==> src/rtl/pipe_ctrl_pkg.sv <==
// Shared RV32I control encodings and the per-stage control bundle layout.
// A bubble is the all-zero bundle: ZERO, NONE and ALU are all encoded as 0.
package pipe_ctrl_pkg;

    localparam logic [6:0] OP_LUI    = 7'b0110111;
    localparam logic [6:0] OP_AUIPC  = 7'b0010111;
    localparam logic [6:0] OP_JAL    = 7'b1101111;
    localparam logic [6:0] OP_JALR   = 7'b1100111;
    localparam logic [6:0] OP_BRANCH = 7'b1100011;
    localparam logic [6:0] OP_LOAD   = 7'b0000011;
    localparam logic [6:0] OP_STORE  = 7'b0100011;
    localparam logic [6:0] OP_IMM    = 7'b0010011;
    localparam logic [6:0] OP_REG    = 7'b0110011;

    localparam logic [2:0] F3_ADD_SUB = 3'b000;
    localparam logic [2:0] F3_SLL     = 3'b001;
    localparam logic [2:0] F3_SLT     = 3'b010;
    localparam logic [2:0] F3_SLTU    = 3'b011;
    localparam logic [2:0] F3_XOR     = 3'b100;
    localparam logic [2:0] F3_SRL_SRA = 3'b101;
    localparam logic [2:0] F3_OR      = 3'b110;
    localparam logic [6:0] F7_BASE    = 7'b0000000;
    localparam logic [6:0] F7_ALT     = 7'b0100000;

    localparam logic [3:0] ALU_CTRL_ZERO  = 4'd0;
    localparam logic [3:0] ALU_CTRL_ADD   = 4'd1;
    localparam logic [3:0] ALU_CTRL_SUB   = 4'd2;
    localparam logic [3:0] ALU_CTRL_SLL   = 4'd3;
    localparam logic [3:0] ALU_CTRL_SLT   = 4'd4;
    localparam logic [3:0] ALU_CTRL_SLTU  = 4'd5;
    localparam logic [3:0] ALU_CTRL_XOR   = 4'd6;
    localparam logic [3:0] ALU_CTRL_SRL   = 4'd7;
    localparam logic [3:0] ALU_CTRL_SRA   = 4'd8;
    localparam logic [3:0] ALU_CTRL_OR    = 4'd9;
    localparam logic [3:0] ALU_CTRL_AND   = 4'd10;
    localparam logic [3:0] ALU_CTRL_PASSB = 4'd11;

    localparam logic [4:0] IMM_CTRL_NONE  = 5'b00000;
    localparam logic [4:0] IMM_CTRL_ITYPE = 5'b00001;
    localparam logic [4:0] IMM_CTRL_STYPE = 5'b00010;
    localparam logic [4:0] IMM_CTRL_BTYPE = 5'b00100;
    localparam logic [4:0] IMM_CTRL_UTYPE = 5'b01000;
    localparam logic [4:0] IMM_CTRL_JTYPE = 5'b10000;

    localparam logic [1:0] JUMP_TYPE_NONE = 2'd0;
    localparam logic [1:0] JUMP_TYPE_JAL  = 2'd1;
    localparam logic [1:0] JUMP_TYPE_JALR = 2'd2;

    localparam logic [1:0] MEMTOREG_ALU = 2'b00;
    localparam logic [1:0] MEMTOREG_MEM = 2'b01;
    localparam logic [1:0] MEMTOREG_PC4 = 2'b10;

    typedef struct packed {
        logic [3:0] alu_ctrl;
        logic       alu_src_a;
        logic       alu_src_b;
        logic       branch;
        logic [2:0] branch_type;
        logic [1:0] jump_type;
    } ex_ctrl_t;

    typedef struct packed {
        logic       mem_read;
        logic       mem_write;
        logic [2:0] mem_width;
    } mem_ctrl_t;

    typedef struct packed {
        logic       reg_write;
        logic [1:0] memto_reg;
    } wb_ctrl_t;

    typedef struct packed {
        ex_ctrl_t  ex;
        mem_ctrl_t mem;
        wb_ctrl_t  wb;
    } ctrl_bundle_t;

    localparam ex_ctrl_t  EX_BUBBLE  = '{alu_ctrl: ALU_CTRL_ZERO, alu_src_a: 1'b0, alu_src_b: 1'b0,
                                         branch: 1'b0, branch_type: 3'b000, jump_type: JUMP_TYPE_NONE};
    localparam mem_ctrl_t MEM_BUBBLE = '{mem_read: 1'b0, mem_write: 1'b0, mem_width: 3'b000};
    localparam wb_ctrl_t  WB_BUBBLE  = '{reg_write: 1'b0, memto_reg: MEMTOREG_ALU};
    localparam ctrl_bundle_t CTRL_BUBBLE = '{ex: EX_BUBBLE, mem: MEM_BUBBLE, wb: WB_BUBBLE};

    // alt selects SUB/SRA; the caller decides when funct7 is allowed to mean that.
    function automatic logic [3:0] alu_op(input logic [2:0] f3, input logic alt);
        case (f3)
            F3_ADD_SUB: alu_op = alt ? ALU_CTRL_SUB : ALU_CTRL_ADD;
            F3_SLL:     alu_op = ALU_CTRL_SLL;
            F3_SLT:     alu_op = ALU_CTRL_SLT;
            F3_SLTU:    alu_op = ALU_CTRL_SLTU;
            F3_XOR:     alu_op = ALU_CTRL_XOR;
            F3_SRL_SRA: alu_op = alt ? ALU_CTRL_SRA : ALU_CTRL_SRL;
            F3_OR:      alu_op = ALU_CTRL_OR;
            default:    alu_op = ALU_CTRL_AND;
        endcase
    endfunction

endpackage

==> src/rtl/pipe_ctrl_decode.sv <==
// Pure combinational RV32I decoder: instruction to control bundle, legality
// and register-use flags for the hazard unit.
module ctrl_decode
    import pipe_ctrl_pkg::*;
#(
    parameter int INSTR_SIZE = 32,
    parameter int REG_ADDR_W = 5,
    parameter bit RV_E       = 1'b0
) (
    input  logic [INSTR_SIZE-1:0] instr,
    output ctrl_bundle_t          bundle,
    output logic [4:0]            imm_ctrl,
    output logic                  illegal,
    output logic [REG_ADDR_W-1:0] rs1,
    output logic [REG_ADDR_W-1:0] rs2,
    output logic [REG_ADDR_W-1:0] rd,
    output logic                  use_rs1,
    output logic                  use_rs2
);

    logic [6:0] opcode;
    logic [2:0] f3;
    logic [6:0] f7;
    logic       legal;
    logic       use_rd;

    assign opcode = instr[6:0];
    assign f3     = instr[14:12];
    assign f7     = instr[31:25];
    assign rd     = instr[7 +: REG_ADDR_W];
    assign rs1    = instr[15 +: REG_ADDR_W];
    assign rs2    = instr[20 +: REG_ADDR_W];

    always_comb begin
        bundle   = CTRL_BUBBLE;
        imm_ctrl = IMM_CTRL_NONE;
        legal    = 1'b1;
        use_rs1  = 1'b0;
        use_rs2  = 1'b0;
        use_rd   = 1'b0;
        case (opcode)
            OP_LUI: begin
                imm_ctrl               = IMM_CTRL_UTYPE;
                bundle.ex.alu_ctrl     = ALU_CTRL_PASSB;
                bundle.ex.alu_src_b    = 1'b1;
                bundle.wb.reg_write    = 1'b1;
            end
            OP_AUIPC: begin
                imm_ctrl               = IMM_CTRL_UTYPE;
                bundle.ex.alu_ctrl     = ALU_CTRL_ADD;
                bundle.ex.alu_src_a    = 1'b1;
                bundle.ex.alu_src_b    = 1'b1;
                bundle.wb.reg_write    = 1'b1;
            end
            OP_JAL: begin
                imm_ctrl               = IMM_CTRL_JTYPE;
                bundle.ex.alu_ctrl     = ALU_CTRL_ADD;
                bundle.ex.alu_src_a    = 1'b1;
                bundle.ex.alu_src_b    = 1'b1;
                bundle.ex.jump_type    = JUMP_TYPE_JAL;
                bundle.wb.reg_write    = 1'b1;
                bundle.wb.memto_reg    = MEMTOREG_PC4;
            end
            OP_JALR: begin
                legal                  = (f3 == F3_ADD_SUB);
                imm_ctrl               = IMM_CTRL_ITYPE;
                use_rs1                = 1'b1;
                bundle.ex.alu_ctrl     = ALU_CTRL_ADD;
                bundle.ex.alu_src_b    = 1'b1;
                bundle.ex.jump_type    = JUMP_TYPE_JALR;
                bundle.wb.reg_write    = 1'b1;
                bundle.wb.memto_reg    = MEMTOREG_PC4;
            end
            OP_BRANCH: begin
                legal                  = (f3 != F3_SLT) && (f3 != F3_SLTU);
                imm_ctrl               = IMM_CTRL_BTYPE;
                use_rs1                = 1'b1;
                use_rs2                = 1'b1;
                bundle.ex.alu_ctrl     = ALU_CTRL_SUB;
                bundle.ex.branch       = 1'b1;
                bundle.ex.branch_type  = f3;
            end
            OP_LOAD: begin
                legal                  = (f3 != F3_SLTU) && (f3[2:1] != 2'b11);
                imm_ctrl               = IMM_CTRL_ITYPE;
                use_rs1                = 1'b1;
                bundle.ex.alu_ctrl     = ALU_CTRL_ADD;
                bundle.ex.alu_src_b    = 1'b1;
                bundle.mem.mem_read    = 1'b1;
                bundle.mem.mem_width   = f3;
                bundle.wb.reg_write    = 1'b1;
                bundle.wb.memto_reg    = MEMTOREG_MEM;
            end
            OP_STORE: begin
                legal                  = (f3[2] == 1'b0) && (f3 != F3_SLTU);
                imm_ctrl               = IMM_CTRL_STYPE;
                use_rs1                = 1'b1;
                use_rs2                = 1'b1;
                bundle.ex.alu_ctrl     = ALU_CTRL_ADD;
                bundle.ex.alu_src_b    = 1'b1;
                bundle.mem.mem_write   = 1'b1;
                bundle.mem.mem_width   = f3;
            end
            OP_IMM: begin
                if (f3 == F3_SLL)          legal = (f7 == F7_BASE);
                else if (f3 == F3_SRL_SRA) legal = (f7 == F7_BASE) || (f7 == F7_ALT);
                imm_ctrl               = IMM_CTRL_ITYPE;
                use_rs1                = 1'b1;
                bundle.ex.alu_ctrl     = alu_op(f3, (f3 == F3_SRL_SRA) && (f7 == F7_ALT));
                bundle.ex.alu_src_b    = 1'b1;
                bundle.wb.reg_write    = 1'b1;
                bundle.wb.memto_reg    = MEMTOREG_ALU;
            end
            OP_REG: begin
                legal                  = (f7 == F7_BASE) ||
                                         ((f7 == F7_ALT) && ((f3 == F3_ADD_SUB) || (f3 == F3_SRL_SRA)));
                use_rs1                = 1'b1;
                use_rs2                = 1'b1;
                bundle.ex.alu_ctrl     = alu_op(f3, f7 == F7_ALT);
                bundle.wb.reg_write    = 1'b1;
                bundle.wb.memto_reg    = MEMTOREG_ALU;
            end
            default: legal = 1'b0;
        endcase

        use_rd = bundle.wb.reg_write;
        if (rd == '0) bundle.wb.reg_write = 1'b0;

        // RV32E only has x0..x15; a reference to x16+ in any used field traps.
        if (RV_E && ((use_rs1 && (32'(rs1) >= 16)) || (use_rs2 && (32'(rs2) >= 16)) ||
                     (use_rd && (32'(rd) >= 16))))
            legal = 1'b0;

        if (!legal) begin
            bundle  = CTRL_BUBBLE;
            use_rs1 = 1'b0;
            use_rs2 = 1'b0;
        end
        illegal = !legal;
    end

endmodule

==> src/rtl/pipe_ctrl.sv <==
// Pipelined control unit: decodes in ID and carries the control bundle through
// ID/EX, EX/MEM and MEM/WB with load-use, flush and memory-freeze handling.
module pipe_ctrl
    import pipe_ctrl_pkg::*;
#(
    parameter int INSTR_SIZE = 32,
    parameter int REG_ADDR_W = 5,
    parameter bit RV_E       = 1'b0,
    parameter int CNT_W      = 32
) (
    input  logic                  clk,
    input  logic                  rstn,
    input  logic                  id_valid,
    input  logic [INSTR_SIZE-1:0] id_instr,
    output logic                  id_ready,
    output logic [4:0]            id_immCtrl,
    output logic                  id_illegal,
    input  logic                  ex_branch_taken,
    input  logic                  mem_ready,
    output logic [3:0]            ex_ALUCtrl,
    output logic                  ex_ALUSrcA,
    output logic                  ex_ALUSrcB,
    output logic                  ex_branch,
    output logic [2:0]            ex_branchType,
    output logic [1:0]            ex_jumpType,
    output logic                  mem_memRead,
    output logic                  mem_memWrite,
    output logic [2:0]            mem_memWidth,
    output logic                  wb_regWrite,
    output logic [1:0]            wb_memtoReg,
    output logic [REG_ADDR_W-1:0] wb_rd,
    output logic [CNT_W-1:0]      stall_cycles,
    output logic [CNT_W-1:0]      flush_count
);

    localparam logic [CNT_W-1:0] CNT_ONE = {{(CNT_W-1){1'b0}}, 1'b1};
    localparam logic [CNT_W-1:0] CNT_MAX = {CNT_W{1'b1}};

    ctrl_bundle_t          dec_bundle;
    logic                  dec_illegal;
    logic [REG_ADDR_W-1:0] dec_rs1, dec_rs2, dec_rd;
    logic                  dec_use_rs1, dec_use_rs2;

    ctrl_decode #(
        .INSTR_SIZE (INSTR_SIZE),
        .REG_ADDR_W (REG_ADDR_W),
        .RV_E       (RV_E)
    ) u_decode (
        .instr    (id_instr),
        .bundle   (dec_bundle),
        .imm_ctrl (id_immCtrl),
        .illegal  (dec_illegal),
        .rs1      (dec_rs1),
        .rs2      (dec_rs2),
        .rd       (dec_rd),
        .use_rs1  (dec_use_rs1),
        .use_rs2  (dec_use_rs2)
    );

    logic                  ex_v, mem_v, wb_v;
    ctrl_bundle_t          ex_q;
    logic [REG_ADDR_W-1:0] ex_rd_q, mem_rd_q, wb_rd_q;
    mem_ctrl_t             mem_mem_q;
    wb_ctrl_t              mem_wb_q, wb_q;

    logic freeze, flush, load_use, id_fire;

    // Handshake: ID hands over id_instr on a cycle where id_valid && id_ready;
    // id_ready may be high with id_valid low, which simply issues a bubble.
    assign freeze   = mem_v && (mem_mem_q.mem_read || mem_mem_q.mem_write) && !mem_ready;
    assign flush    = ex_branch_taken && !freeze;
    assign load_use = id_valid && ex_v && ex_q.mem.mem_read && (ex_rd_q != '0) &&
                      ((dec_use_rs1 && (dec_rs1 == ex_rd_q)) || (dec_use_rs2 && (dec_rs2 == ex_rd_q))) &&
                      !freeze && !flush;
    assign id_ready   = rstn && !freeze && !load_use;
    assign id_illegal = id_valid && dec_illegal;
    assign id_fire    = id_valid && !dec_illegal && !flush && !load_use;

    always_ff @(posedge clk) begin
        if (!rstn) begin
            ex_v         <= 1'b0;
            mem_v        <= 1'b0;
            wb_v         <= 1'b0;
            stall_cycles <= '0;
            flush_count  <= '0;
        end else begin
            if (!freeze) begin
                ex_v      <= id_fire;
                ex_q      <= dec_bundle;
                ex_rd_q   <= dec_rd;
                mem_v     <= ex_v;
                mem_mem_q <= ex_q.mem;
                mem_wb_q  <= ex_q.wb;
                mem_rd_q  <= ex_rd_q;
                wb_v      <= mem_v;
                wb_q      <= mem_wb_q;
                wb_rd_q   <= mem_rd_q;
            end else begin
                wb_v <= 1'b0;
            end
            if ((freeze || load_use) && (stall_cycles != CNT_MAX))
                stall_cycles <= stall_cycles + CNT_ONE;
            if (flush && (flush_count != CNT_MAX))
                flush_count <= flush_count + CNT_ONE;
        end
    end

    // Payload registers are not reset; the valid bits mask them to bubbles.
    ex_ctrl_t  ex_view;
    mem_ctrl_t mem_view;
    wb_ctrl_t  wb_view;

    assign ex_view  = ex_v  ? ex_q.ex   : EX_BUBBLE;
    assign mem_view = mem_v ? mem_mem_q : MEM_BUBBLE;
    assign wb_view  = wb_v  ? wb_q      : WB_BUBBLE;

    assign ex_ALUCtrl    = ex_view.alu_ctrl;
    assign ex_ALUSrcA    = ex_view.alu_src_a;
    assign ex_ALUSrcB    = ex_view.alu_src_b;
    assign ex_branch     = ex_view.branch;
    assign ex_branchType = ex_view.branch_type;
    assign ex_jumpType   = ex_view.jump_type;
    assign mem_memRead   = mem_view.mem_read;
    assign mem_memWrite  = mem_view.mem_write;
    assign mem_memWidth  = mem_view.mem_width;
    assign wb_regWrite   = wb_view.reg_write;
    assign wb_memtoReg   = wb_view.memto_reg;
    assign wb_rd         = wb_v ? wb_rd_q : '0;

endmodule

==> config.mk <==
export PLATFORM = ihp-sg13g2
export DESIGN_NAME = pipe_ctrl
export DESIGN_NICKNAME = d
export VERILOG_FILES = /design/src/rtl/pipe_ctrl_pkg.sv /design/src/rtl/pipe_ctrl_decode.sv /design/src/rtl/pipe_ctrl.sv
export SDC_FILE = /design/constraint.sdc
export NUM_CORES = 1
export LEC_CHECK = 0
export BUFFER_PORTS_ARGS = -buffer_cell sg13g2_buf_2
export CAP_MARGIN = 20
export CORE_UTILIZATION = 50
export CTS_CLUSTER_SIZE = 5
export DETAILED_ROUTE_END_ITERATION = 6
export GPL_TIMING_DRIVEN = 0
export PLACE_DENSITY = 0.71
export SLEW_MARGIN = 20
export SYNTH_ARGS = -nofsm -noshare
export SYNTH_HDL_FRONTEND = slang
export SYNTH_SLANG_ARGS = --single-unit
==> constraint.sdc <==
create_clock -name clk -period 3.2 [get_ports clk]
set_input_delay 0.32 -clock clk [delete_from_list [all_inputs] [get_ports clk]]
set_output_delay 0.32 -clock clk [all_outputs]
set_load 0.005 [all_outputs]
==> impl_results.rst, run 1 <==
.. list-table::
   :header-rows: 1

   * - Metric
     - Value
   * - Level count of the clock H-tree
     - 5
   * - Initial standard-cell utilization of the core
     - between 50 and 60%
   * - Average detailed-routed wire length per instance
     - 24.5 microns
   * - Root buffer cell
     - buf_8
   * - First-pass GRT wire length
     - 38300 microns
   * - Power per standard cell area
     - 276 mW/mm^2
   * - Number of primary I/O pins
     - 133
   * - Run status
     - complete, but fails checks
   * - Placement row count
     - 39
   * - Ordered cell list for the critical path
     - buf_2 -> buf_4 -> buf_1 -> nor2_1 -> nor3_1 -> or4_1 -> nand4_1 -> nor3_2 -> buf_1 -> and2_1 -> buf_2
   * - Buffer depth of the longest clock path
     - 3
   * - Post-detail-place hpwl
     - 19200 microns
   * - Fraction of final layout cells sized beyond drive strength 1
     - between 20% and 30%
   * - Crit path max-delay cell type
     - nand4_1
   * - Final weighted congestion in routability-driven placement
     - 0.495
   * - Floorplan die area
     - 0.0346 sq mm
   * - Layout Skew
     - 16.6 ps
   * - End of the worst register-to-register path
     - mem_wb_q[2]$_DFFE_PP_
   * - Worst Path Max Fanout
     - 8
   * - Final period util
     - 69.4%
   * - Total number of tap cells
     - 0
   * - Biggest cell delay along the critical path
     - 300 ps
   * - Violated checks
     - max-fanout violations
   * - Net count reported at finish
     - between 1000 and 1500
   * - Max-slew headroom at the worst pin
     - 86.1%
   * - Commonest cells in the netlist
     - dfrbpq_1, nor2_1, and2_1
   * - Core area
     - 0.0221 sq mm
   * - Number of buffers created by CTS
     - 49
   * - Number of filler cells placed in the layout
     - 1098
   * - Worst IR Drop VDD
     - ~3400 uV
   * - Die Wd
     - around 190 microns
   * - Slew of the pin with the lowest slew margin
     - around 350 ps
   * - Pre-CTS worst setup slack
     - 1030 ps
   * - Height of the die
     - between 150 and 200 microns
   * - RSZ-0062 raised after global routing
     - false
   * - Count of inserted antenna diode cells
     - 0
   * - Source-to-sink clock delay at the later pin of the worst-skew pair
     - 380 ps
   * - Via Count
     - 5555
   * - Via density per instance
     - 5.53
   * - Count of antenna-violating nets left after detailed routing
     - 0
   * - Mapped Cells
     - 672
   * - Most area-consuming cells after synthesis
     - dfrbpq_1, mux2_1, and2_1, nor2_1, xor2_1
   * - Synthesis warning total
     - 1
   * - Most used standard cell by instance count after synthesis
     - dfrbpq_1
   * - Antenna violations before repair
     - 0
   * - Post-synth design cell area
     - 0.0114 sq mm
   * - Storage element area
     - about 0.0055 sq mm
   * - Max-fanout violation count
     - 1
   * - Worst Setup Start Kind
     - input pin
   * - Clock slew at the register clock pins of the worst setup and hold paths
     - around 20 ps
   * - Critical Path Sink Type
     - primary output
   * - Total iterations of the first detailed-routing run
     - 4
   * - Final setup violation count
     - 0
   * - Start point of the worst hold path
     - id_instr[8]
   * - Pin count of the biggest net entering global routing
     - 17
   * - Area share of the leading cell type in the synthesized netlist
     - ~49%
   * - Arrival time at the worst endpoint
     - 1900 ps
   * - Minimum period implied by the final worst setup slack
     - ~2200 ps
   * - Post-CTS resize count
     - 0
   * - PortBufs
     - 128
   * - Library cell with the largest summed area after synthesis
     - dfrbpq_1
   * - DRC violation total after the first TritonRoute iteration
     - 310
   * - Total length of routed wires
     - 24600 microns
   * - Post-CTS setup repair buffer count
     - 0
   * - Metal4 wire len
     - 587 microns
   * - Number of distinct library cells after synthesis
     - 36
   * - Maximum Capacitance Violations
     - 0
   * - WL Metal2
     - 13800 microns
   * - Max Clk Rate
     - 0.450 GHz
   * - Sum of overflow across all layers after global routing
     - 0
   * - TritonCTS clock tree
     - done
   * - Terminating pin of the worst hold path
     - ex_rd_q[1]$_DFFE_PP_
   * - Final Hold Vio Count
     - 0
   * - Final count of pins violating max slew
     - 0
   * - Metal3 routed WL
     - 10200 microns
   * - Global router's overall resource usage
     - 9.70%
   * - Via count of the first global-routing pass
     - 5726
   * - Depth of the most critical reg-to-reg path
     - 9
   * - Class of the worst hold path
     - input pin to flip-flop
   * - Cell count of the worst hold path
     - 2
   * - Setup TNS Final
     - 0 ps
   * - Relative area change from synthesis to final layout
     - 33.1%
   * - Mean Syn Cell Area
     - 17.0 sq um
   * - Worst R2R Start
     - mem_v$_SDFFE_PN0N_
   * - P_leak
     - 532 nW
   * - Sequential-to-total area share from yosys stat
     - 48.6%
   * - Residual DRC count
     - 0
   * - Area of combinational cells with multiple inputs
     - 0.00529 sq mm
   * - Flop-to-flop setup slack
     - 1320 ps
   * - Number of buffers added to fix hold violations after cts
     - 0
   * - Required time of the critical path
     - 2880 ps
   * - Predominant post-synthesis flop cell
     - dfrbpq_1
   * - Crit path setup slack, layout
     - 980 ps
   * - Sinks on the clock net
     - 113
   * - Seq cells post-synth
     - approximately 110
   * - WS Path Type
     - input pin to primary output
==> cells by family after synthesis <==
| kind of cell | synth area share, % |
|---|---|
| and+or+nand+nor | 28.7 |
| DFF | 48.6 |
| buffers and inverters | 4.87 |
| muxes | 8.28 |
| AOI/OAI and AO/OA | 4.36 |
| xor gates and xnor gates | 5.10 |
| other | 0.0637 |
==> report_power, final <==
| part | internal, mW | total, mW | switching, mW |
|---|---|---|---|
| registers | 1.95 | 1.96 | 0.0158 |
| clock network | 1.49 | 2.08 | 0.588 |
| logic | 0.0603 | 0.139 | 0.0784 |
==> worst max path at each step <==
stage / endpoint / from / slack [ps]
detailed placement: id_illegal / id_instr[5] / 1030
CTS: id_illegal / id_instr[5] / 1010
global route: id_illegal / id_instr[5] / 850
global placement: id_illegal / id_instr[5] / 1180
finish: id_illegal / id_instr[5] / 980
floorplan: stall_cycles[12]$_SDFFE_PN0P_ / id_instr[4] / 1620
==> registers in the layout (all words and copies together), names as in the netlist <==
name and count:
ex_q 20, wb_rd_q 5, mem_rd_q 5, flush_count 32, wb_v 1, mem_wb_q 3
mem_v 1, ex_rd_q 5, wb_q 3, stall_cycles 32, ex_v 1, mem_mem_q 5
==> through the flow <==
step                      hold WS (ps)  power, mW  util [%]  cell area (sq um)  cells
after floorplan                    261       2.06         -              12200    784
after global placement             272       2.10      60.4              13400    912
after detailed placement           278       2.11      61.3              13600    941
after CTS                          135       4.20      68.5              15200   1005
after global routing               122       4.31      68.5              15200   1005
final                              153       4.18      68.5              15200   1005
==> worst max-delay path, delay by kind of cell <==
kind / cells / cell delay, ps
buf+inv: 5 / 670
simple gates: 6 / 910
==> layer usage <==
metal | share of wire [%] | track usage, % | vias up
Metal5 | 0.12 | 0 | -
Metal4 | 2.4 | 0 | 4
Metal3 | 41 | 14.5 | 107
Metal2 | 56 | 25.4 | 2517
Metal1 | - | - | 2927
==> cell usage in the layout (no fill, tap or decap), drive strengths merged, types with 6 or more instances in the layout <==
master	synthesis	routed
or2	6	6
tiehi	1	113
a21o	9	9
nor4	14	14
and3	10	10
nand4	24	24
and2	66	66
and4	13	13
nor2	77	77
nand3	23	23
buf	40	246
mux2	52	52
xnor2	10	10
inv	26	41
a21oi	15	15
dfrbpq	113	113
nor2b	9	9
o21ai	21	21
nand2	53	53
xor2	30	30
nor3	34	34
nand2b	8	8
==> layout make-up <==
cell class	instances	share of cell area [%]
Sequential cell	113	36.5
Multi-Input combinational cell	492	34.9
Clock buffer	49	9.92
Timing Repair Buffer	157	9.05
Tie cell	113	5.41
Buffer	40	2.72
Inverter	26	0.945
Clock inverter	15	0.538
Note: power is estimated with default switching activity, not from simulation.
==> run 2, diff against run 1 <==
Settings changed: PLACE_DENSITY 0.71 to 0.74.
Clock period 3.2 ns to 1.9 ns, I/O delays scaled along.
==> impl_results.rst, run 2 (synthesized netlist as in run 1, its figures left out) <==
.. list-table::
   :header-rows: 1

   * - Metric
     - Value
   * - Run status
     - complete, but fails checks
   * - Violated checks
     - max-fanout violations
   * - P_leak
     - 539 nW
   * - Worst IR Drop VDD
     - 3510 uV
   * - Placed Instance Area
     - ~0.014 sq mm
   * - Total iterations of the first detailed-routing run
     - 4
   * - Sum of overflow across all layers after global routing
     - 0
   * - Fraction of final layout cells sized beyond drive strength 1
     - 21.8%
   * - Most common cell after layout, fill and taps aside
     - buf_2
   * - DRC violation total after the first TritonRoute iteration
     - approximately 280
   * - Average detailed-routed wire length per instance
     - about 24 microns
   * - End of the worst register-to-register path
     - stall_cycles[24]$_SDFFE_PN0P_
   * - Floorplan die area
     - 0.0346 sq mm
   * - Count of antenna-violating nets left after detailed routing
     - 0
   * - Source of the critical timing path
     - stall_cycles[11]$_SDFFE_PN0P_
   * - Worst Path Max Fanout
     - 8
   * - First-pass GRT wire length
     - 36400 microns
   * - Total length of routed wires
     - 23800 microns
   * - Design Area, Final
     - 0.0152 sq mm
   * - Count of inserted antenna diode cells
     - 0
   * - TritonCTS clock tree
     - done
   * - Top Registers
     - flush_count: 32 flops, stall_cycles: 32 flops, ex_q: 20 flops
   * - Final setup violation count
     - 0
   * - Pin count of the biggest net entering global routing
     - 17
   * - Number of primary I/O pins
     - 133
   * - Final Hold Vio Count
     - 0
   * - Antenna violations before repair
     - 0
   * - Max-fanout violation count
     - 1
   * - Required time of the critical path
     - 2130 ps
   * - Max Clk Rate
     - 0.573 GHz
   * - Core area
     - approximately 0.022 sq mm
   * - Worst hold margin
     - approximately 43 ps
   * - PortBufs
     - 128
   * - Buffer depth of the longest clock path
     - 3
   * - Minimum period implied by the final worst setup slack
     - 1750 ps
   * - Sinks on the clock net
     - 113
   * - Net count reported at finish
     - a little over 1000
   * - Depth of the most critical reg-to-reg path
     - 10
   * - Crit path setup slack, layout
     - 153 ps
   * - Via Count
     - 5447
   * - Height of the die
     - 186 microns
   * - Class of the worst hold path
     - input pin to flip-flop
   * - Critical Path Sink Type
     - flip-flop
   * - Most used cells in the layout excluding fill and tap cells
     - buf_2, tiehi, dfrbpq_1
   * - Residual DRC count
     - 0
   * - Uppermost routed layer
     - Metal4
   * - Post-detail-place hpwl
     - between 15000 and 20000 microns
   * - Number of buffers created by CTS
     - between 40 and 50
   * - Flop-to-flop setup slack
     - about 150 ps
   * - Level count of the clock H-tree
     - 5
   * - Arrival time at the worst endpoint
     - 1980 ps
   * - Source-to-sink clock delay at the later pin of the worst-skew pair
     - 370 ps
   * - Power per standard cell area
     - 462 mW/mm^2
   * - Final weighted congestion in routability-driven placement
     - 0.502
   * - Placement row count
     - 39
   * - WS Path Type
     - flip-flop to flip-flop
   * - Layout Skew
     - about 15 ps
   * - Final count of pins violating max slew
     - 0
   * - Metal3 routed WL
     - 10400 microns
   * - Global router's overall resource usage
     - 9.15%
   * - Worst Setup Start Kind
     - flip-flop
   * - Endpoint of the most critical setup path
     - stall_cycles[24]$_SDFFE_PN0P_
   * - Pre-CTS worst setup slack
     - -142 ps
   * - Maximum Capacitance Violations
     - 0
   * - Total number of tap cells
     - 0
   * - Slew of the pin with the lowest slew margin
     - between 300 and 400 ps
   * - Final period util
     - about nine tenths
   * - Metal4 wire len
     - 667 microns
   * - Initial standard-cell utilization of the core
     - 51.4%
   * - Clock slew at the register clock pins of the worst setup and hold paths
     - 20 ps
   * - Via count of the first global-routing pass
     - between 5000 and 6000
   * - Worst R2R Start
     - stall_cycles[11]$_SDFFE_PN0P_
   * - Relative area change from synthesis to final layout
     - 33.7%
   * - Max-slew headroom at the worst pin
     - 86.6%
   * - Root buffer cell
     - buf_8
   * - RSZ-0062 raised after global routing
     - false
   * - Via density per instance
     - 5.41
   * - WL Metal2
     - between 10000 and 15000 microns
   * - Die Wd
     - between 150 and 200 microns
   * - Finished Core Util
     - 68.7%
-- run 2: cell types whose count changed in the layout (fill, tap and decap cells not counted) --
cell and change:
nand2_2 +1, a21o_1 -1, buf_2 +10, nand2_1 -1
a21o_2 +1, nor3_2 +2, buf_1 -9, buf_4 +1
dfrbpq_1 -2, nor3_1 -2, dfrbpq_2 +2
-- run 2: area by class of cell --
cell class / count / area (sq um)
multi-input combinational: 492 / 5310
sequential: 113 / 5540
timing repair buffer: 161 / 1430
fill: 1059 / 6920
inverter: 26 / 143
buffer: 38 / 397
clock buffer: 49 / 1500
clock inverter: 15 / 81.6
tie: 113 / 820
-- run 2: critical path: stages (launching register included) --
cell	delay [ps]
dfrbpq_1	220
and4_1	220
and4_1	240
and4_1	180
buf_2	100
and2_1	90
buf_4	110
buf_2	90
buf_2	130
nor3_1	80
mux2_1	150
-- run 2: timing repair --
item	in CTS	in global routing
hold buffers	0	0
setup buffers	2	2
pin swaps	2	2
gates resized for setup	0	15
endpoints found under the setup margin	2	46
-- run 2: worst min-delay path by stage --
stage | start | end | depth (start not counted)
after floorplan | ex_q[17]$_SDFFCE_PN0P_ | ex_q[17]$_SDFFCE_PN0P_ | 2
after global placement | ex_q[9]$_SDFFCE_PN0P_ | ex_q[9]$_SDFFCE_PN0P_ | 2
after detailed placement | ex_q[17]$_SDFFCE_PN0P_ | ex_q[17]$_SDFFCE_PN0P_ | 2
after CTS | id_instr[7] | ex_rd_q[0]$_DFFE_PP_ | 2
after global routing | id_instr[9] | ex_rd_q[2]$_DFFE_PP_ | 2
final | id_instr[7] | ex_rd_q[0]$_DFFE_PP_ | 2
-- run 2: layer usage --
metal   GRT usage, %  vias to the layer above
Metal1             -                     2926
Metal2          23.0                     2423
Metal5             0                        -
Metal4         0.104                        0
Metal3          14.3                       98
-- run 2: power breakdown --
| part | total [mW] | internal (mW) | switching, mW |
|---|---|---|---|
| Sequential | 3.31 | 3.28 | 0.0253 |
| Combinational | 0.235 | 0.102 | 0.133 |
| Clock | 3.49 | 2.51 | 0.982 |
-- run 2: through the flow --
| stage | total power, mW | setup TNS [ps] | std cells |
|---|---|---|---|
| 2_1_floorplan | 3.47 | 0 | 784 |
| 3_3_place_gp | 3.54 | 0 | 912 |
| 3_5_place_dp | 3.56 | -2760 | 941 |
| 4_1_cts | 7.06 | 0 | 1007 |
| 5_1_grt | 7.24 | 0 | 1007 |
| 6_report | 7.04 | 0 | 1007 |
==> run 3, diff against run 2 <==
Settings changed: GPL_TIMING_DRIVEN 0 to 1.
==> impl_results.rst, run 3 (synthesized netlist as in run 1, its figures left out) <==
.. list-table::
   :header-rows: 1

   * - Metric
     - Value
   * - DRC violation total after the first TritonRoute iteration
     - 234
   * - Violated checks
     - max-fanout violations
   * - Number of primary I/O pins
     - between 100 and 150
   * - Source-to-sink clock delay at the later pin of the worst-skew pair
     - about 360 ps
   * - Via Count
     - 5474
   * - Arrival time at the worst endpoint
     - 1550 ps
   * - Floorplan die area
     - 0.0346 sq mm
   * - Initial standard-cell utilization of the core
     - 51.4%
   * - Metal4 wire len
     - 844 microns
   * - WL Metal2
     - 12900 microns
   * - Root buffer cell
     - buf_8
   * - First-pass GRT wire length
     - between 30000 and 40000 microns
   * - Sinks on the clock net
     - around 110
   * - Count of antenna-violating nets left after detailed routing
     - 0
   * - Top Registers
     - flush_count: 32 flops, stall_cycles: 32 flops, ex_q: 20 flops
   * - Post-CTS resize count
     - 0
   * - TritonCTS clock tree
     - done
   * - WS Path Type
     - flip-flop to primary output
   * - Post-CTS setup repair buffer count
     - 0
   * - Pin count of the biggest net entering global routing
     - 17
   * - Final setup violation count
     - 0
   * - Final period util
     - 91.8%
   * - RSZ-0062 raised after global routing
     - false
   * - Final weighted congestion in routability-driven placement
     - about 0.52
   * - Total length of routed wires
     - 23600 microns
   * - Number of buffers created by CTS
     - 49
   * - Number of placed instances, taps included
     - ~900
   * - Pre-CTS worst setup slack
     - slightly below 90 ps
   * - P_leak
     - ~550 nW
   * - Power per standard cell area
     - 471 mW/mm^2
   * - Fraction of final layout cells sized beyond drive strength 1
     - 20.8%
   * - Most used cells in the layout excluding fill and tap cells
     - buf_2, dfrbpq_1, tiehi
   * - Buffer depth of the longest clock path
     - 3
   * - Crit path max-delay cell type
     - dfrbpq_1
   * - Biggest cell delay along the critical path
     - ~220 ps
   * - Net count reported at finish
     - 1005
   * - Relative area change from synthesis to final layout
     - 31.0%
   * - Level count of the clock H-tree
     - 5
   * - Global router's overall resource usage
     - a little under a tenth
   * - Residual DRC count
     - 0
   * - Design Area, Final
     - 0.0149 sq mm
   * - Metal3 routed WL
     - roughly 9900 microns
   * - Antenna violations before repair
     - 0
   * - PortBufs
     - ~130
   * - Critical Path Sink Type
     - primary output
   * - Final cell count without fillers
     - 981
   * - Count of inserted antenna diode cells
     - 0
   * - Run status
     - complete, but fails checks
   * - Worst hold margin
     - about 25 ps
   * - Via count of the first global-routing pass
     - 5596
   * - Ordered cell list for the critical path
     - xor2_1 -> nor4_1 -> nand4_1 -> a21oi_1 -> a21o_2 -> nor2_1 -> buf_2
   * - Final Hold Vio Count
     - 0
   * - Total number of tap cells
     - 0
   * - Number of buffers added to fix hold violations after cts
     - 0
   * - Maximum Capacitance Violations
     - 0
   * - Via density per instance
     - 5.58
   * - Final count of pins violating max slew
     - 0
   * - Placed Instance Area
     - 0.0133 sq mm
   * - Average detailed-routed wire length per instance
     - between 20 and 25 microns
   * - Slew of the pin with the lowest slew margin
     - between 300 and 400 ps
   * - Worst Path Max Fanout
     - 6
   * - Height of the die
     - 186 microns
   * - Clock slew at the register clock pins of the worst setup and hold paths
     - 30 ps
   * - Crit path setup slack, layout
     - 156 ps
   * - Worst IR Drop VDD
     - 5510 uV
   * - Sum of overflow across all layers after global routing
     - 0
   * - Max-fanout violation count
     - 1
   * - Max Clk Rate
     - between 0.5 and 0.6 GHz
   * - Most common cell after layout, fill and taps aside
     - buf_2
   * - Post-detail-place hpwl
     - approximately 19000 microns
   * - Worst Setup Start Kind
     - flip-flop
   * - Layout Skew
     - 7.90 ps
   * - Setup TNS Final
     - 0 ps
   * - Required time of the critical path
     - 1710 ps
   * - Minimum period implied by the final worst setup slack
     - between 1500 and 2000 ps
   * - Core area
     - around 0.022 sq mm
   * - Die Wd
     - roughly 190 microns
   * - Placement row count
     - 39
   * - Max-slew headroom at the worst pin
     - between 80 and 90%
   * - Class of the worst hold path
     - input pin to flip-flop
   * - Total iterations of the first detailed-routing run
     - 5
## run 3: cell count changes in the layout (fill, tap and decap cells not counted), sizes merged
cell,before,now
buf,248,222
## run 3: critical path, delay by kind of cell (launching register included)
| kind | cells | cell delay, ps |
|---|---|---|
| simple gates | 3 | 380 |
| buf+inv | 1 | 90 |
| compound gates | 2 | 390 |
| flops | 1 | 220 |
| xor+xnor | 1 | 120 |
## run 3: metal layers
layer	part of all wire, %	up-vias	global-route usage [%]
Metal1	-	2870	-
Metal2	55	2437	23.9
Metal3	42	167	13.6
Metal4	3.6	0	0.221
Metal5	0	-	0
## run 3: per-stage QoR
step | power, mW | utilization (%)
after CTS | 7.04 | 67.4
final | 7.02 | 67.4
after detailed placement | 3.55 | 60.2
after global routing | 7.22 | 67.4
after floorplan | 3.47 | -
after global placement | 3.54 | 60.2
## run 3: layout make-up
cell class              count  area [sq um]
fillers                  1095          7220
flip-flops and latches    113          5540
clock inverters            15          81.6
clock buffers              49          1500
multi-input cells         492          5300
inverters                  26           143
tie cells                 113           820
repair buffers            173          1540
## run 3: power breakdown
| part | total, mW | switching (mW) | internal (mW) |
|---|---|---|---|
| clock network | 3.49 | 0.980 | 2.51 |
| registers | 3.31 | 0.0275 | 3.28 |
| logic | 0.219 | 0.126 | 0.0936 |
| total | 7.02 | 1.13 | 5.89 |
## run 3: worst paths after layout
kind | startpoint | to | slack, ps | cells after the start
setup reg to reg | stall_cycles[10]$_SDFFE_PN0P_ | stall_cycles[2]$_SDFFE_PN0P_ | 180 | 7
setup / recovery | ex_rd_q[0]$_DFFE_PP_ | id_ready | 160 | 7
hold / removal | id_instr[5] | ex_q[0]$_SDFFCE_PN0P_ | 30 | 2
hold reg to reg | ex_q[11]$_SDFFCE_PN0P_ | ex_q[11]$_SDFFCE_PN0P_ | 280 | 2
